==> config.mk <==
export PLATFORM = asap7
export DESIGN_NAME = booth_pp_accumulator_flat
export DESIGN_NICKNAME = d
export VERILOG_FILES = /design/src/rtl/booth_pp_accumulator_if.sv /design/src/rtl/booth_pp_accumulator.sv /design/src/flat_wrapper.sv
export SDC_FILE = /design/constraint.sdc
export NUM_CORES = 1
export LEC_CHECK = 0
export BUFFER_PORTS_ARGS = -buffer_cell BUFx2_ASAP7_75t_R
export CELL_PAD_IN_SITES_DETAIL_PLACEMENT = 0
export CELL_PAD_IN_SITES_GLOBAL_PLACEMENT = 1
export CORE_MARGIN = 1
export CORE_UTILIZATION = 45
export CORNER = BC
export DETAILED_ROUTE_END_ITERATION = 6
export GPL_ROUTABILITY_DRIVEN = 0
export HOLD_SLACK_MARGIN = 15.0
export PLACE_DENSITY_LB_ADDON = 0.1
export SYNTH_ARGS = -nofsm -noshare
export SYNTH_HDL_FRONTEND = slang
export SYNTH_SLANG_ARGS = --single-unit
==> constraint.sdc <==
# times in ps, capacitances in fF
create_clock -name clk -period 410 [get_ports clk]
set_clock_uncertainty 20 [all_clocks]
set_input_delay 82 -clock clk [delete_from_list [all_inputs] [get_ports clk]]
set_output_delay 82 -clock clk [all_outputs]
set_load 2 [all_outputs]
==> src/rtl/booth_pp_accumulator_if.sv <==
// Valid/ready bundle between the Booth row multiplexer, the partial-product
// accumulator and the exponent-align stage.
interface booth_pp_accumulator_if #(
    parameter int PP_W   = 14,
    parameter int PROD_W = 22
);
    logic              pp_valid;
    logic              pp_ready;
    logic [PP_W-1:0]   pp_data;
    logic              pp_neg;
    logic              pp_last;
    logic              prod_valid;
    logic              prod_ready;
    logic [PROD_W-1:0] prod_data;
    logic              err;

    modport master (
        output pp_valid, pp_data, pp_neg, pp_last, prod_ready,
        input  pp_ready, prod_valid, prod_data, err
    );

    modport slave (
        input  pp_valid, pp_data, pp_neg, pp_last, prod_ready,
        output pp_ready, prod_valid, prod_data, err
    );
endinterface

==> src/rtl/booth_pp_accumulator.sv <==
// Accumulates four radix-8 Booth partial products (one per beat) into the
// unsigned 22-bit mantissa product, with a sticky protocol/overflow error.
module booth_pp_accumulator #(
    parameter int NUM_PP = 4,
    parameter int PP_W   = 14,
    parameter int PROD_W = 22,
    parameter int ACC_W  = 24
) (
    input  logic                   clk,
    input  logic                   rst,
    booth_pp_accumulator_if.slave  bus
);
    localparam int               IDX_W    = $clog2(NUM_PP);
    localparam logic [IDX_W-1:0] LAST_IDX = IDX_W'(NUM_PP - 1);

    typedef enum logic {COLLECT, DONE} state_t;

    state_t                   state_q, state_d;
    logic [IDX_W-1:0]         idx_q, idx_d;
    logic signed [ACC_W-1:0]  acc_q, acc_d;
    logic signed [ACC_W-1:0]  acc_next;
    logic [PROD_W-1:0]        prod_q, prod_d;
    logic                     pvld_q, pvld_d;
    logic                     err_q, err_d;

    // Sign-extend the beat, add the one's-complement correction, then apply
    // the radix-8 weight 2^(3*idx).
    function automatic logic signed [ACC_W-1:0] weighted_pp(
        input logic [PP_W-1:0]  d,
        input logic             neg,
        input logic [IDX_W-1:0] idx
    );
        logic signed [ACC_W-1:0] v;
        v = signed'({{(ACC_W-PP_W){d[PP_W-1]}}, d})
          + signed'({{(ACC_W-1){1'b0}}, neg});
        return v <<< (3 * idx);
    endfunction

    assign acc_next = acc_q + weighted_pp(bus.pp_data, bus.pp_neg, idx_q);

    always_comb begin
        state_d = state_q;
        idx_d   = idx_q;
        acc_d   = acc_q;
        prod_d  = prod_q;
        pvld_d  = pvld_q;
        err_d   = err_q;
        unique case (state_q)
            COLLECT: begin
                if (bus.pp_valid) begin
                    acc_d = acc_next;
                    idx_d = idx_q + 1'b1;
                    if (bus.pp_last != (idx_q == LAST_IDX)) err_d = 1'b1;
                    // Completion is decided by the beat count alone.
                    if (idx_q == LAST_IDX) begin
                        idx_d   = '0;
                        state_d = DONE;
                        prod_d  = acc_next[PROD_W-1:0];
                        pvld_d  = 1'b1;
                        if (acc_next[ACC_W-1:PROD_W] != '0) err_d = 1'b1;
                    end
                end
            end
            DONE: begin
                if (bus.prod_ready) begin
                    pvld_d  = 1'b0;
                    acc_d   = '0;
                    state_d = COLLECT;
                end
            end
            default: state_d = COLLECT;
        endcase
    end

    always_ff @(posedge clk or posedge rst) begin
        if (rst) begin
            state_q <= COLLECT;
            idx_q   <= '0;
            acc_q   <= '0;
            prod_q  <= '0;
            pvld_q  <= 1'b0;
            err_q   <= 1'b0;
        end else begin
            state_q <= state_d;
            idx_q   <= idx_d;
            acc_q   <= acc_d;
            prod_q  <= prod_d;
            pvld_q  <= pvld_d;
            err_q   <= err_d;
        end
    end

    assign bus.pp_ready   = (state_q == COLLECT);
    assign bus.prod_valid = pvld_q;
    assign bus.prod_data  = prod_q;
    assign bus.err        = err_q;
endmodule

==> src/flat_wrapper.sv <==
// flat-port wrapper written by rule: the top's interface ports become plain ports
module booth_pp_accumulator_flat 
#(
    parameter int NUM_PP = 4,
    parameter int PP_W   = 14,
    parameter int PROD_W = 22,
    parameter int ACC_W  = 24
)
  (clk, rst, bus_pp_valid, bus_pp_data, bus_pp_neg, bus_pp_last, bus_prod_ready, bus_pp_ready, bus_prod_valid, bus_prod_data, bus_err);
  booth_pp_accumulator_if #(.PP_W(PP_W), .PROD_W(PROD_W)) bus_i ();
  input  logic clk;
  input  logic rst;
  input wire logic [$bits(bus_i.pp_valid)-1:0] bus_pp_valid;
  input wire logic [$bits(bus_i.pp_data)-1:0] bus_pp_data;
  input wire logic [$bits(bus_i.pp_neg)-1:0] bus_pp_neg;
  input wire logic [$bits(bus_i.pp_last)-1:0] bus_pp_last;
  input wire logic [$bits(bus_i.prod_ready)-1:0] bus_prod_ready;
  output wire logic [$bits(bus_i.pp_ready)-1:0] bus_pp_ready;
  output wire logic [$bits(bus_i.prod_valid)-1:0] bus_prod_valid;
  output wire logic [$bits(bus_i.prod_data)-1:0] bus_prod_data;
  output wire logic [$bits(bus_i.err)-1:0] bus_err;
  assign bus_i.pp_valid = bus_pp_valid;
  assign bus_i.pp_data = bus_pp_data;
  assign bus_i.pp_neg = bus_pp_neg;
  assign bus_i.pp_last = bus_pp_last;
  assign bus_i.prod_ready = bus_prod_ready;
  assign bus_pp_ready = bus_i.pp_ready;
  assign bus_prod_valid = bus_i.prod_valid;
  assign bus_prod_data = bus_i.prod_data;
  assign bus_err = bus_i.err;
  booth_pp_accumulator #(.NUM_PP(NUM_PP), .PP_W(PP_W), .PROD_W(PROD_W), .ACC_W(ACC_W)) u_core (.clk(clk), .rst(rst), .bus(bus_i));
endmodule
# Word level (Yosys, flattened, before mapping)
# Index checks and enable logic that the tools add are counted.
[op_classes]
addsub = 3
mul = 1
eq_ne = 5
n_shift = 1
muxes = 15
bitwise = 1
reduce_logical = 5
[op_table]
columns = ["operator", "count"]
rows = [
  ["two-way mux 24 bit", 2],
  ["case mux 24 bit (2 select lines)", 1],
  ["adder 24 bit", 1],
  ["<<< shifter 24 x 4 -> 24 bit", 1],
  ["adder 14 x 2 -> 15 bit", 1],
  ["two-way mux 1 bit", 9],
  ["AND reduction 3 bit", 2],
  ["multiplier 2 x 2 -> 4 bit (first input constant)", 1],
  ["!= test 2 bit (second input constant)", 2],
  ["case mux 1 bit (2 select lines)", 2],
  ["AND reduction 2 bit", 2],
  ["adder 2 x 1 -> 2 bit (second input constant)", 1],
  ["== test 2 bit (second input constant)", 1],
  ["two-way mux 2 bit", 1],
  ["!= test 2 x 1 -> 1 bit (second input constant)", 1],
  ["nonzero test 2 bit", 1],
  ["!= test 1 bit", 1],
  ["inverter 1 bit", 1],
]
[word_totals]
register_bits = 51
input_bits = 20
output_inout_bits = 25
wordCells = 37

# Longest topological paths before layout
# Gate-level depths: netlist of run 1.
[depth]
ltp_word = 6
ltp_mapped = 15
ltp_nobuf = 13

# Worst setup path before layout of run 1
# OpenSTA, ideal clock, no wires.
[synth_timing]
kind = "input to register"
start = "input bus_pp_data[0]"
end = "register u_core.err_q (netlist: u_core.bus.err)"
setup_time_ps = 6.3
arrival_ps = 418.7
slack_ps = -35.1
stages = 14
cell_sequence = "BUFx4f AND5x2 BUFx4f AND3x1 XNOR2x2 OA222x2 XNOR2x2 OR5x1 AO221x1 AO21x1 AO21x2 OA211x2 AO21x1 OR5x1"
[synth_between]
elab_chain_len = 6
[synth_lines]
columns = ["item", "line_no", "source"]
rows = [
  ["start, declared", "flat_wrapper.sv:14", "input wire logic [$bits(bus_i.pp_data)-1:0] bus_pp_data;"],
  ["adder 14 x 2 -> 15 bit", "booth_pp_accumulator.sv:35", "+ signed'({{(ACC_W-1){1'b0}}, neg});"],
  ["<<< shifter 24 x 4 -> 24 bit", "booth_pp_accumulator.sv:36", "return v <<< (3 * idx);"],
  ["adder 24 bit", "booth_pp_accumulator.sv:39", "assign acc_next = acc_q + weighted_pp(bus.pp_data, bus.pp_neg, idx_q);"],
  ["nonzero test 2 bit", "booth_pp_accumulator.sv:60", "if (acc_next[ACC_W-1:PROD_W] != '0) err_d = 1'b1;"],
  ["two-way mux 1 bit", "booth_pp_accumulator.sv:60", ""],
  ["two-way mux 1 bit", "booth_pp_accumulator.sv:55", "if (idx_q == LAST_IDX) begin"],
  ["end signal, assigned", "booth_pp_accumulator.sv:89", "err_q <= err_d;"],
  ["end, declared", "booth_pp_accumulator.sv:24", "logic err_q, err_d;"],
]
# Every way passes these cells.
# A chain may end at the register's enable or synchronous reset.

# Worst setup path after layout of run 1
[layout_timing]
start = "register u_core.idx_q[0]"
end = "register u_core.err_q (netlist: u_core.bus.err)"
[layout_between]
elab_chain_len = 6
elab_cells_between_ends = 9
classes_between = "add/sub (1); mul (1); eq/ne (2); shift (1); mux (3); reduce/logical (1)"
[layout_lines]
columns = ["item", "line_no", "source"]
rows = [
  ["start, declared", "booth_pp_accumulator.sv:19", "logic [IDX_W-1:0] idx_q, idx_d;"],
  ["start signal, assigned", "booth_pp_accumulator.sv:85", "idx_q <= idx_d;"],
  ["multiplier 2 x 2 -> 4 bit", "booth_pp_accumulator.sv:36", ""],
  ["<<< shifter 24 x 4 -> 24 bit", "booth_pp_accumulator.sv:36", ""],
  ["adder 24 bit", "booth_pp_accumulator.sv:39", ""],
  ["nonzero test 2 bit", "booth_pp_accumulator.sv:60", ""],
  ["two-way mux 1 bit", "booth_pp_accumulator.sv:60", ""],
  ["two-way mux 1 bit (*)", "booth_pp_accumulator.sv:55", ""],
]
# Every way passes the cells marked *; elsewhere a longest branch is shown, timed or not.

==> qor.txt, run 1 <==
OUTCOME
------------------------------------------------------------------------------------------
Outcome                                                                       finished, final reports clean

LAYOUT
------------------------------------------------------------------------------------------
Post-route cell area                                                             92.36 um2
Final non-filler cell total                                                            848
Area added between synthesis and finish                                             20.78%
Fill cell count                                                                        941
Share of cells above drive strength 1                                               0.4655
Multi-input combinational cell area                                              52.11 um2
Register Area                                                                    19.33 um2
Commonest cells after routing, fill and taps aside                            BUFx3_ASAP7_75t_R (105), DFFASRHQNx1_ASAP7_75t_R (51), TIEHIx1_ASAP7_75t_R (51)
ANT cells                                                                                0
Most common cell after layout, fill and taps aside                            BUFx3_ASAP7_75t_R
Fin nets                                                                               774

RUN
------------------------------------------------------------------------------------------
Maxcap violations                                                                        0

ROUTE
------------------------------------------------------------------------------------------
Violation count after the first detailed-routing iteration                             102
M4 Routed Length                                                                    109 um
DR vias/cell                                                                         7.070
Total length of routed M3 wires                                                     810 um
Total routed wirelength                                                           1.708 mm
Number of nets with antenna violations after routing                                     0
Via count                                                                            5,995
Final routed wire length divided by cell count                                    2.014 um
WL M2                                                                               757 um
DRC violations left                                                                      0
First-pass DRT Iterations                                                                3

YOSYS
------------------------------------------------------------------------------------------
Number of synthesis warnings                                                             1
Netlist Area Pre-Place                                                           76.47 um2
Post-synthesis cell type count                                                          44
Post-synth ARST share                                                                1.000
Count of state elements after synthesis                                                 51
Syn Inst Count                                                                         580
Fraction of the yosys area taken by sequential cells                                0.2528
Commonest register cell after synthesis                                       DFFASRHQNx1_ASAP7_75t_R
Synthesized area per cell                                                       0.1318 um2

TIMING
------------------------------------------------------------------------------------------
Slew margin rel.                                                                    0.5576
Tightest hold margin                                                              18.75 ps
Pins Over Slew Limit                                                                     0
Post-layout min period                                                            401.5 ps
Final setup violation count                                                              0
Final critical-path setup slack                                                   8.531 ps
Worst slew pin tran                                                               141.6 ps
Setup repair after global routing missed its margin                                  false
Max Freq                                                                         2.491 GHz
Final Hold Violating Endpoints                                                           0
Ratio of final minimum period to clock period                                       0.9792

POWER AND IR DROP
------------------------------------------------------------------------------------------
Net switching power                                                             0.001060 W
Switching part of the total                                                         0.4279
Gate power share                                                                     0.785
Power Dens Cells                                                              26,810 nW/um2
Internal Power                                                                  0.001417 W
Share of total power in sequential cells                                             0.170
Maximum ir drop on the vdd rail                                                   6.660 mV
Clock Power Share                                                                    0.046
Final Power                                                                     0.002476 W
Leakage power figure                                                              54.81 nW

CLOCKING
------------------------------------------------------------------------------------------
Number of CTS-inserted buffers                                                           5
Post-CTS sizing                                                                          0
Quantity of hold-fixing buffers added after cts                                          0
Setup Buffers After CTS                                                                  0
TritonCTS clock tree                                                                 built
Maximum root-to-sink buffer count                                                        2
Clock net sink count                                                                    51
Worst skew pair latency                                                              47 ps
H-tree lvl count                                                                         2
Clock edge transition at the registers on the reported setup and hold paths          25 ps
Root buf cell                                                                 BUFx4_ASAP7_75t_R

SETUP PATH
------------------------------------------------------------------------------------------
Worst-path maximum fanout                                                               22
Worst Path Buf+Inv                                                                       1
Arrival time worst endpoint                                                         424 ps
Kind of end point of the critical path                                                flop
Sort of element at the start of the critical path                                     flop
Startpoint-to-endpoint class of the critical path                             flop to flop
Cell mode on critical path                                                    AO21x1_ASAP7_75t_R
Kind of cell adding the most delay to the critical path                       compound AO/OA/AOI/OAI gates
Critical path required time                                                         433 ps
Largest stage delay on the critical path                                             48 ps
Critical path, cell by cell                                                   BUFx6f -> AND2x2 -> AND4x1 -> AOI221x1 -> AO21x1 -> AO211x2 -> OR5x1 -> AO221x1 -> AO21x1 -> AO21x2 -> OA211x2 -> AO21x1 -> OR5x1
Cell type of the slowest stage on the worst timing path                       DFFASRHQNx1_ASAP7_75t_R

FLOORPLAN
------------------------------------------------------------------------------------------
Die width                                                                         15.04 um
Core outline area                                                                164.5 um2
Top-level I/O count                                                                     45
Die area                                                                         226.1 um2
Row Count                                                                               47
Effective utilization at floorplan                                                  0.4650
Die H                                                                             15.04 um

PLACEMENT
------------------------------------------------------------------------------------------
Worst slack, placed                                                              -35.73 ps
Half-perimeter wire length after placement                                        1.352 mm
Standard cell area after detailed placement                                      91.49 um2
Placed Cells                                                                           840
Count of port buffers added during placement                                            44

MIN PATH
------------------------------------------------------------------------------------------
HP Class                                                                      flop to flop

GRT
------------------------------------------------------------------------------------------
Total GRT Usage                                                                    0.09187
Number of global-route vias before repair                                            5,471
Maximum number of pins on one net before global-route repair                            52
Grt ovf                                                                                  0
First-pass GRT wire length                                                        2.721 mm

[power by group through the flow]
| stage | clock network, W | logic (W) | registers, W |
|---|---|---|---|
| 2_1_floorplan | 0 | 0.00157 | 0.000406 |
| 3_3_place_gp | 0 | 0.00193 | 0.000425 |
| 3_5_place_dp | 0 | 0.00194 | 0.000426 |
| 4_1_cts | 0.000115 | 0.00194 | 0.000420 |
| 5_1_grt | 0.000120 | 0.00202 | 0.000428 |
| 6_report | 0.000113 | 0.00194 | 0.000421 |
[final cells by class]
| type | instances | area share |
|---|---|---|
| clock buffers | 6 | 0.007419 |
| multi-input cells | 443 | 0.5642 |
| inverters | 48 | 0.02273 |
| tie cells | 51 | 0.02415 |
| well taps | 94 | 0.02968 |
| repair buffers | 153 | 0.1405 |
| flip-flops and latches | 51 | 0.2093 |
| clock inverters | 2 | 0.002052 |
[per-stage QoR]
step	TNS (ps)	util
6_report	0	0.5616
5_1_grt	0	0.5616
4_1_cts	0	0.5616
3_5_place_dp	-390.1	0.5563
3_3_place_gp	-341.8	0.5563
2_1_floorplan	-241.9	-
[kinds of logic (layout without fill, tap and decap cells)]
| group | after synthesis | after routing | share of synthesized area |
|---|---|---|---|
| AOI/OAI and AO/OA | 176 | 176 | 0.2869 |
| xor gates and xnor gates | 54 | 54 | 0.1133 |
| adders and majority gates | 18 | 18 | 0.03184 |
| buffers and inverters | 85 | 209 | 0.06540 |
| DFF | 51 | 51 | 0.2528 |
| other | 1 | 51 | 0.0005720 |
| and+or+nand+nor | 195 | 195 | 0.2492 |
[state kept, by name, indices dropped and copies added, names as in the netlist]
| register | flops |
|---|---|
| u_core.acc_q | 24 |
| u_core.idx_q | 2 |
| u_core.state_q | 1 |
| u_core.bus.prod_valid | 1 |
| u_core.bus.err | 1 |
| u_core.bus.prod_data | 22 |
[path summary, 6_finish.rpt]
check                                              start                        to  slack, ps  cells after the start
max in group asynchronous                            rst  u_core.bus.prod_data[19]        311                      3
worst min register to register  u_core.bus.prod_data[15]  u_core.bus.prod_data[15]         19                      1
worst max register to register           u_core.idx_q[0]            u_core.bus.err          9                     13
worst max-delay path                     u_core.idx_q[0]            u_core.bus.err          9                     13
worst min-delay path            u_core.bus.prod_data[15]  u_core.bus.prod_data[15]         19                      1
min in group asynchronous                            rst   u_core.bus.prod_data[1]         36                      3
[per-layer routing]
| metal | vias up | global-route usage | share of wire |
|---|---|---|---|
| M4 | 28 | 0.01566 | 0.064 |
| M2 | 3383 | 0.2328 | 0.44 |
| M3 | 229 | 0.1802 | 0.47 |
| M6 | 0 | 0 | 0 |
| M1 | 2355 | - | - |
| M5 | 0 | 0.01755 | 0.018 |
| M7 | - | 0 | 0 |
[cells in the mapped netlist, types with 17 or more instances]
library cell | n | area share
OR2x2_ASAP7_75t_R | 28 | 0.032
BUFx2_ASAP7_75t_R | 31 | 0.030
NAND2x1_ASAP7_75t_R | 33 | 0.038
AO21x1_ASAP7_75t_R | 42 | 0.048
OA21x2_ASAP7_75t_R | 28 | 0.037
INVx1_ASAP7_75t_R | 48 | 0.027
OAI21x1_ASAP7_75t_R | 21 | 0.032
AND3x1_ASAP7_75t_R | 24 | 0.027
DFFASRHQNx1_ASAP7_75t_R | 51 | 0.25
MAJx2_ASAP7_75t_R | 17 | 0.029
NOR2x1_ASAP7_75t_R | 19 | 0.022
AND2x2_ASAP7_75t_R | 32 | 0.037
XNOR2x2_ASAP7_75t_R | 42 | 0.088
OAI22x1_ASAP7_75t_R | 23 | 0.044
Note: power is estimated with default switching activity, not from simulation.
==> run 2: changes to the inputs <==
--- a/config.mk
+++ b/config.mk
@@ -13,6 +13,7 @@
 export CORNER = BC
 export DETAILED_ROUTE_END_ITERATION = 6
 export GPL_ROUTABILITY_DRIVEN = 0
+export GPL_TIMING_DRIVEN = 0
 export HOLD_SLACK_MARGIN = 15.0
 export PLACE_DENSITY_LB_ADDON = 0.1
 export SYNTH_ARGS = -nofsm -noshare
==> qor.txt, run 2 (synthesis gave the netlist of run 1 again) <==
GRT
------------------------------------------------------------------------------------------
First-pass GRT wire length                                                        2.731 mm
Number of global-route vias before repair                                            5,229
Maximum number of pins on one net before global-route repair                            21
Grt ovf                                                                                  0
Total GRT Usage                                                                    0.09355

LAYOUT
------------------------------------------------------------------------------------------
Commonest cells after routing, fill and taps aside                            BUFx2_ASAP7_75t_R (60), DFFASRHQNx1_ASAP7_75t_R (51), TIEHIx1_ASAP7_75t_R (51)
Register Area                                                                    19.33 um2
Multi-input combinational cell area                                              52.18 um2
Fin nets                                                                               715
Max FFs per register                                                                    24
Fill cell count                                                                        951
Register containing the most flip-flops in the final layout                   u_core.acc_q
Most common cell after layout, fill and taps aside                            BUFx2_ASAP7_75t_R
Area added between synthesis and finish                                             15.02%
ANT cells                                                                                0
Share of cells above drive strength 1                                               0.4288
Final non-filler cell total                                                            789

POWER AND IR DROP
------------------------------------------------------------------------------------------
Leakage power figure                                                              51.05 nW
Maximum ir drop on the vdd rail                                                   5.707 mV
Power Dens Cells                                                              26,620 nW/um2
Final Power                                                                     0.002341 W

SETUP PATH
------------------------------------------------------------------------------------------
Kind of end point of the critical path                                                flop
Arrival time worst endpoint                                                         426 ps
Cell mode on critical path                                                    OR2x2_ASAP7_75t_R
Sort of element at the start of the critical path                             primary input
Critical path, cell by cell                                                   BUFx3 -> AND5x2 -> BUFx6f -> AND4x2 -> XNOR2x2 -> AO32x1 -> OR2x2 -> XNOR2x2 -> OR3x1 -> OR2x2 -> OA211x2 -> BUFx6f -> OR2x2 -> AND4x1 -> OR5x1
Critical path required time                                                         431 ps
Largest stage delay on the critical path                                             39 ps
Worst-path maximum fanout                                                                6
Startpoint-to-endpoint class of the critical path                             primary input to flop
Cell type of the slowest stage on the worst timing path                       AND5x2_ASAP7_75t_R

CLOCKING
------------------------------------------------------------------------------------------
Maximum root-to-sink buffer count                                                        2
Clock net sink count                                                                    51
H-tree lvl count                                                                         2
TritonCTS clock tree                                                                 built
Number of CTS-inserted buffers                                                           5
Root buf cell                                                                 BUFx4_ASAP7_75t_R
Clock edge transition at the registers on the reported setup and hold paths          23 ps
Quantity of hold-fixing buffers added after cts                                          0
Worst skew pair latency                                                              46 ps

PLACEMENT
------------------------------------------------------------------------------------------
Half-perimeter wire length after placement                                        1.382 mm
Count of port buffers added during placement                                            35
Placed Cells                                                                           761
Worst slack, placed                                                              -66.02 ps

TIMING
------------------------------------------------------------------------------------------
Max Freq                                                                         2.468 GHz
Pins Over Slew Limit                                                                     0
Final critical-path setup slack                                                   4.733 ps
Slew margin rel.                                                                    0.6685
Post-layout min period                                                            405.3 ps
Worst slew pin tran                                                               106.1 ps
Tightest hold margin                                                              18.70 ps
Final Hold Violating Endpoints                                                           0
Ratio of final minimum period to clock period                                       0.9885
Final setup violation count                                                              0
Setup repair after global routing missed its margin                                  false

ROUTE
------------------------------------------------------------------------------------------
DR vias/cell                                                                         7.389
DRC violations left                                                                      0
Total length of routed M3 wires                                                     827 um
WL M2                                                                               749 um
Via count                                                                            5,830
Violation count after the first detailed-routing iteration                             116
Number of nets with antenna violations after routing                                     0
M4 Routed Length                                                                    144 um
First-pass DRT Iterations                                                                3
Total routed wirelength                                                           1.745 mm
Final routed wire length divided by cell count                                    2.212 um

FLOORPLAN
------------------------------------------------------------------------------------------
Top-level I/O count                                                                     45
Die H                                                                             15.04 um
Die width                                                                         15.04 um
Core outline area                                                                164.5 um2
Die area                                                                         226.1 um2
Effective utilization at floorplan                                                  0.4650
Row Count                                                                               47

MIN PATH
------------------------------------------------------------------------------------------
HP Class                                                                      flop to flop

RUN
------------------------------------------------------------------------------------------
Maxcap violations                                                                        0

OUTCOME
------------------------------------------------------------------------------------------
Outcome                                                                       finished, final reports clean

run 2: changes by cell type in the layout (fill, tap and decap cells not counted), sizes merged:
cell | previous run | this run
BUF | 159 | 100
run 2: final cells by class:
cell class,instances,share of cell area
plain buffers,37,0.03978
tie cells,51,0.02536
repair buffers,57,0.05669
flip-flops and latches,51,0.2198
clock buffers,6,0.007790
inverters,48,0.02403
well taps,94,0.03116
multi-input cells,443,0.5932
clock inverters,2,0.002155
run 2: metal layers:
metal / global-route usage / part of all wire
M2: 0.2327 / 0.43
M4: 0.02140 / 0.083
M5: 0.01556 / 0.013
M3: 0.1845 / 0.47
M6: 0 / 0
M7: 0 / 0
run 2: power breakdown:
part,switching (W),total (W),internal [W]
clock,0.0000677,0.000112,0.0000442
sequential,0.0000948,0.000414,0.000319
combinational,0.000878,0.00182,0.000937
total,0.00104,0.00234,0.00130
run 2: path summary, 6_finish.rpt:
| kind | endpoint | cells past startpoint | start | slack (ps) |
|---|---|---|---|---|
| min in group asynchronous | u_core.bus.prod_data[0] | 2 | rst | 35 |
| worst max register to register | u_core.bus.err | 14 | u_core.idx_q[0] | 12 |
| worst max-delay path | u_core.bus.err | 15 | bus_pp_data[1] | 5 |
| max in group asynchronous | u_core.acc_q[21] | 3 | rst | 275 |
| worst min register to register | u_core.bus.prod_data[13] | 1 | u_core.bus.prod_data[13] | 19 |
| worst min-delay path | u_core.bus.prod_data[13] | 1 | u_core.bus.prod_data[13] | 19 |
run 2: timing repair:
action,CTS,global route
setup buffers,12,8
cloned,0,0
pin swaps,9,16
setup endpoints to repair,10,5
endpoints found under the hold margin,0,0
gates resized for setup,5,8
run 2: critical path: cells and delay by family:
family                 cells  cell delay, ps
buffers and inverters      3              47
AND/OR/NAND/NOR            8             191
AO/OA/AOI/OAI              2              47
XOR/XNOR                   2              54
run 2: stage by stage:
stage / area [um2] / setup TNS (ps) / utilization
after CTS: 87.07 / -0.4667 / 0.5294
after global routing: 87.96 / 0 / 0.5348
after detailed placement: 85.03 / -851.3 / 0.5170
after global placement: 84.51 / -828.4 / 0.5138
final: 87.96 / 0 / 0.5348
after floorplan: 79.21 / -241.9 / -
==> run 3: changes to the inputs <==
--- a/config.mk
+++ b/config.mk
@@ -9,7 +9,7 @@
 export CELL_PAD_IN_SITES_DETAIL_PLACEMENT = 0
 export CELL_PAD_IN_SITES_GLOBAL_PLACEMENT = 1
 export CORE_MARGIN = 1
-export CORE_UTILIZATION = 45
+export CORE_UTILIZATION = 49
 export CORNER = BC
 export DETAILED_ROUTE_END_ITERATION = 6
 export GPL_ROUTABILITY_DRIVEN = 0
==> constraint.sdc (replaced) <==
# times in ps, capacitances in fF
create_clock -name clk -period 460 [get_ports clk]
set_clock_uncertainty 20 [all_clocks]
set_input_delay 92 -clock clk [delete_from_list [all_inputs] [get_ports clk]]
set_output_delay 92 -clock clk [all_outputs]
set_load 2 [all_outputs]
==> qor.txt, run 3 (synthesis gave the netlist of run 1 again) <==
MIN PATH
------------------------------------------------------------------------------------------
HP Class                                                                      flop to flop
End point of the most critical hold path                                      u_core.bus.prod_data[8]
Worst Hold Launch                                                             u_core.bus.prod_data[8]
Worst Hold Path Cells                                                                    1

GRT
------------------------------------------------------------------------------------------
Number of global-route vias before repair                                            5,069
Maximum number of pins on one net before global-route repair                            23
First-pass GRT wire length                                                        2.627 mm
Grt ovf                                                                                  0
Total GRT Usage                                                                    0.09771

TIMING
------------------------------------------------------------------------------------------
Max Freq                                                                         2.270 GHz
Post-layout min period                                                            440.6 ps
Setup repair after global routing missed its margin                                  false
Final Hold Violating Endpoints                                                           0
Pins Over Slew Limit                                                                     0
Tightest hold margin                                                              18.90 ps
Final setup violation count                                                              0
Slew margin rel.                                                                    0.6159
Worst slew pin tran                                                               122.9 ps
Ratio of final minimum period to clock period                                       0.9577

SETUP PATH
------------------------------------------------------------------------------------------
Startpoint-to-endpoint class of the critical path                             primary input to flop
Startpoint of the lowest-slack register-to-register path                      u_core.idx_q[0]
Sort of element at the start of the critical path                             primary input
Kind of end point of the critical path                                                flop
Critical path required time                                                         481 ps
Worst-path maximum fanout                                                               10
Number of cell instances on the worst register-to-register path                         13
Arrival time worst endpoint                                                         462 ps
Reg2reg end                                                                   u_core.bus.err
R2R setup slack                                                                      33 ps

CLOCKING
------------------------------------------------------------------------------------------
H-tree lvl count                                                                         2
Maximum root-to-sink buffer count                                                        2
Worst skew pair latency                                                              45 ps
Number of CTS-inserted buffers                                                           5
Setup Buffers After CTS                                                                  0
Clock net sink count                                                                    51
Quantity of hold-fixing buffers added after cts                                          0
Root buf cell                                                                 BUFx4_ASAP7_75t_R
TritonCTS clock tree                                                                 built
Clock edge transition at the registers on the reported setup and hold paths          21 ps
Post-CTS sizing                                                                          0

PLACEMENT
------------------------------------------------------------------------------------------
Standard cell area after detailed placement                                      84.30 um2
Half-perimeter wire length after placement                                        1.346 mm
Count of port buffers added during placement                                            35

FLOORPLAN
------------------------------------------------------------------------------------------
Core outline area                                                                150.9 um2
Row Count                                                                               45
Die area                                                                         210.0 um2
Die H                                                                             14.49 um
Die width                                                                         14.49 um
Effective utilization at floorplan                                                  0.5068
Top-level I/O count                                                                     45

LAYOUT
------------------------------------------------------------------------------------------
Post-route cell area                                                             84.97 um2
Share of cells above drive strength 1                                               0.4006
Register containing the most flip-flops in the final layout                   u_core.acc_q
Max FFs per register                                                                    24
Multi-input combinational cell area                                              52.09 um2
Area added between synthesis and finish                                             11.12%
Fin nets                                                                               695
Most common cell after layout, fill and taps aside                            BUFx2_ASAP7_75t_R
Commonest cells after routing, fill and taps aside                            BUFx2_ASAP7_75t_R (66), DFFASRHQNx1_ASAP7_75t_R (51), TIEHIx1_ASAP7_75t_R (51)
ANT cells                                                                                0
Fill cell count                                                                        863
Register Area                                                                    19.33 um2

POWER AND IR DROP
------------------------------------------------------------------------------------------
Power Dens Cells                                                              23,790 nW/um2
Leakage power figure                                                              47.79 nW
Maximum ir drop on the vdd rail                                                   4.763 mV

ROUTE
------------------------------------------------------------------------------------------
DRC violations left                                                                      0
Number of nets with antenna violations after routing                                     0
DR vias/cell                                                                         7.445
First-pass DRT Iterations                                                                4
Final routed wire length divided by cell count                                    2.183 um
Via count                                                                            5,688
Violation count after the first detailed-routing iteration                             128
Total routed wirelength                                                           1.668 mm

OUTCOME
------------------------------------------------------------------------------------------
Outcome                                                                       finished, final reports clean

RUN
------------------------------------------------------------------------------------------
Maxcap violations                                                                        0

## run 3: cell types whose count changed in the layout (fill, tap and decap cells not counted), moves of 2 or more
cell / before / now
AND3x1_ASAP7_75t_R: 22 / 24
AND3x2_ASAP7_75t_R: 2 / 0
AO21x1_ASAP7_75t_R: 40 / 42
AO21x2_ASAP7_75t_R: 3 / 1
BUFx12f_ASAP7_75t_R: 5 / 1
BUFx2_ASAP7_75t_R: 60 / 66
BUFx3_ASAP7_75t_R: 24 / 3
BUFx6f_ASAP7_75t_R: 4 / 1
## run 3: worst max path at each step
stage                         startpoint  slack, ps              to
final                     bus_pp_data[1]         19  u_core.bus.err
after floorplan           bus_pp_data[0]          5  u_core.bus.err
after global routing      bus_pp_data[4]         13  u_core.bus.err
after global placement    bus_pp_data[1]        -26  u_core.bus.err
after detailed placement  bus_pp_data[4]        -26  u_core.bus.err
after CTS                 bus_pp_data[4]         22  u_core.bus.err
## run 3: critical path, stage by stage
cell and delay [ps]:
BUFx2_ASAP7_75t_R 17, AND5x2_ASAP7_75t_R 43, BUFx4f_ASAP7_75t_R 25, AND3x1_ASAP7_75t_R 20, XNOR2x2_ASAP7_75t_R 23, OA222x2_ASAP7_75t_R 32, XNOR2x2_ASAP7_75t_R 31, OR5x1_ASAP7_75t_R 29
AO221x1_ASAP7_75t_R 26, AO21x1_ASAP7_75t_R 18, AO21x2_ASAP7_75t_R 24, OA211x2_ASAP7_75t_R 24, AO21x1_ASAP7_75t_R 16, OR5x1_ASAP7_75t_R 33
## run 3: metal layers
layer  global-route usage  part of all wire  vias to the layer above  routed length, um
M2                 0.2439              0.42                     3183                694
M4                0.02584             0.096                       27                160
M6                      0                 0                        0                  0
M5                0.01906             0.019                        0                 31
M7                      0                 0                        -                  0
M3                 0.1871              0.47                      282                782
M1                      -                 -                     2196                  -
## run 3: through the flow
| step | util | total power (W) | std cells | worst slack [ps] | setup TNS [ps] |
|---|---|---|---|---|---|
| 2_1_floorplan | - | 0.001757 | 630 | 4.949 | 0 |
| 3_3_place_gp | 0.5556 | 0.001924 | 755 | -25.59 | -148.6 |
| 3_5_place_dp | 0.5586 | 0.001940 | 757 | -25.73 | -155.2 |
| 4_1_cts | 0.5631 | 0.002025 | 764 | 22.40 | 0 |
| 5_1_grt | 0.5631 | 0.002102 | 764 | 12.50 | 0 |
| 6_report | 0.5631 | 0.002022 | 764 | 19.45 | 0 |
## run 3: layout make-up
class / count / area share
multi-input combinational: 443 / 0.6131
sequential: 51 / 0.2275
timing repair buffer: 37 / 0.03552
buffer: 37 / 0.03415
tap: 90 / 0.03089
tie: 51 / 0.02625
inverter: 48 / 0.02471
clock buffer: 5 / 0.006005
clock inverter: 2 / 0.001887
## run 3: power by group
group          total [W]  leakage (nW)  internal (W)  switching (W)
Clock          0.0000855         0.495     0.0000290      0.0000565
Sequential      0.000368          5.87      0.000284      0.0000836
Combinational    0.00157          41.4      0.000798       0.000770
Total            0.00202          47.8       0.00111       0.000910
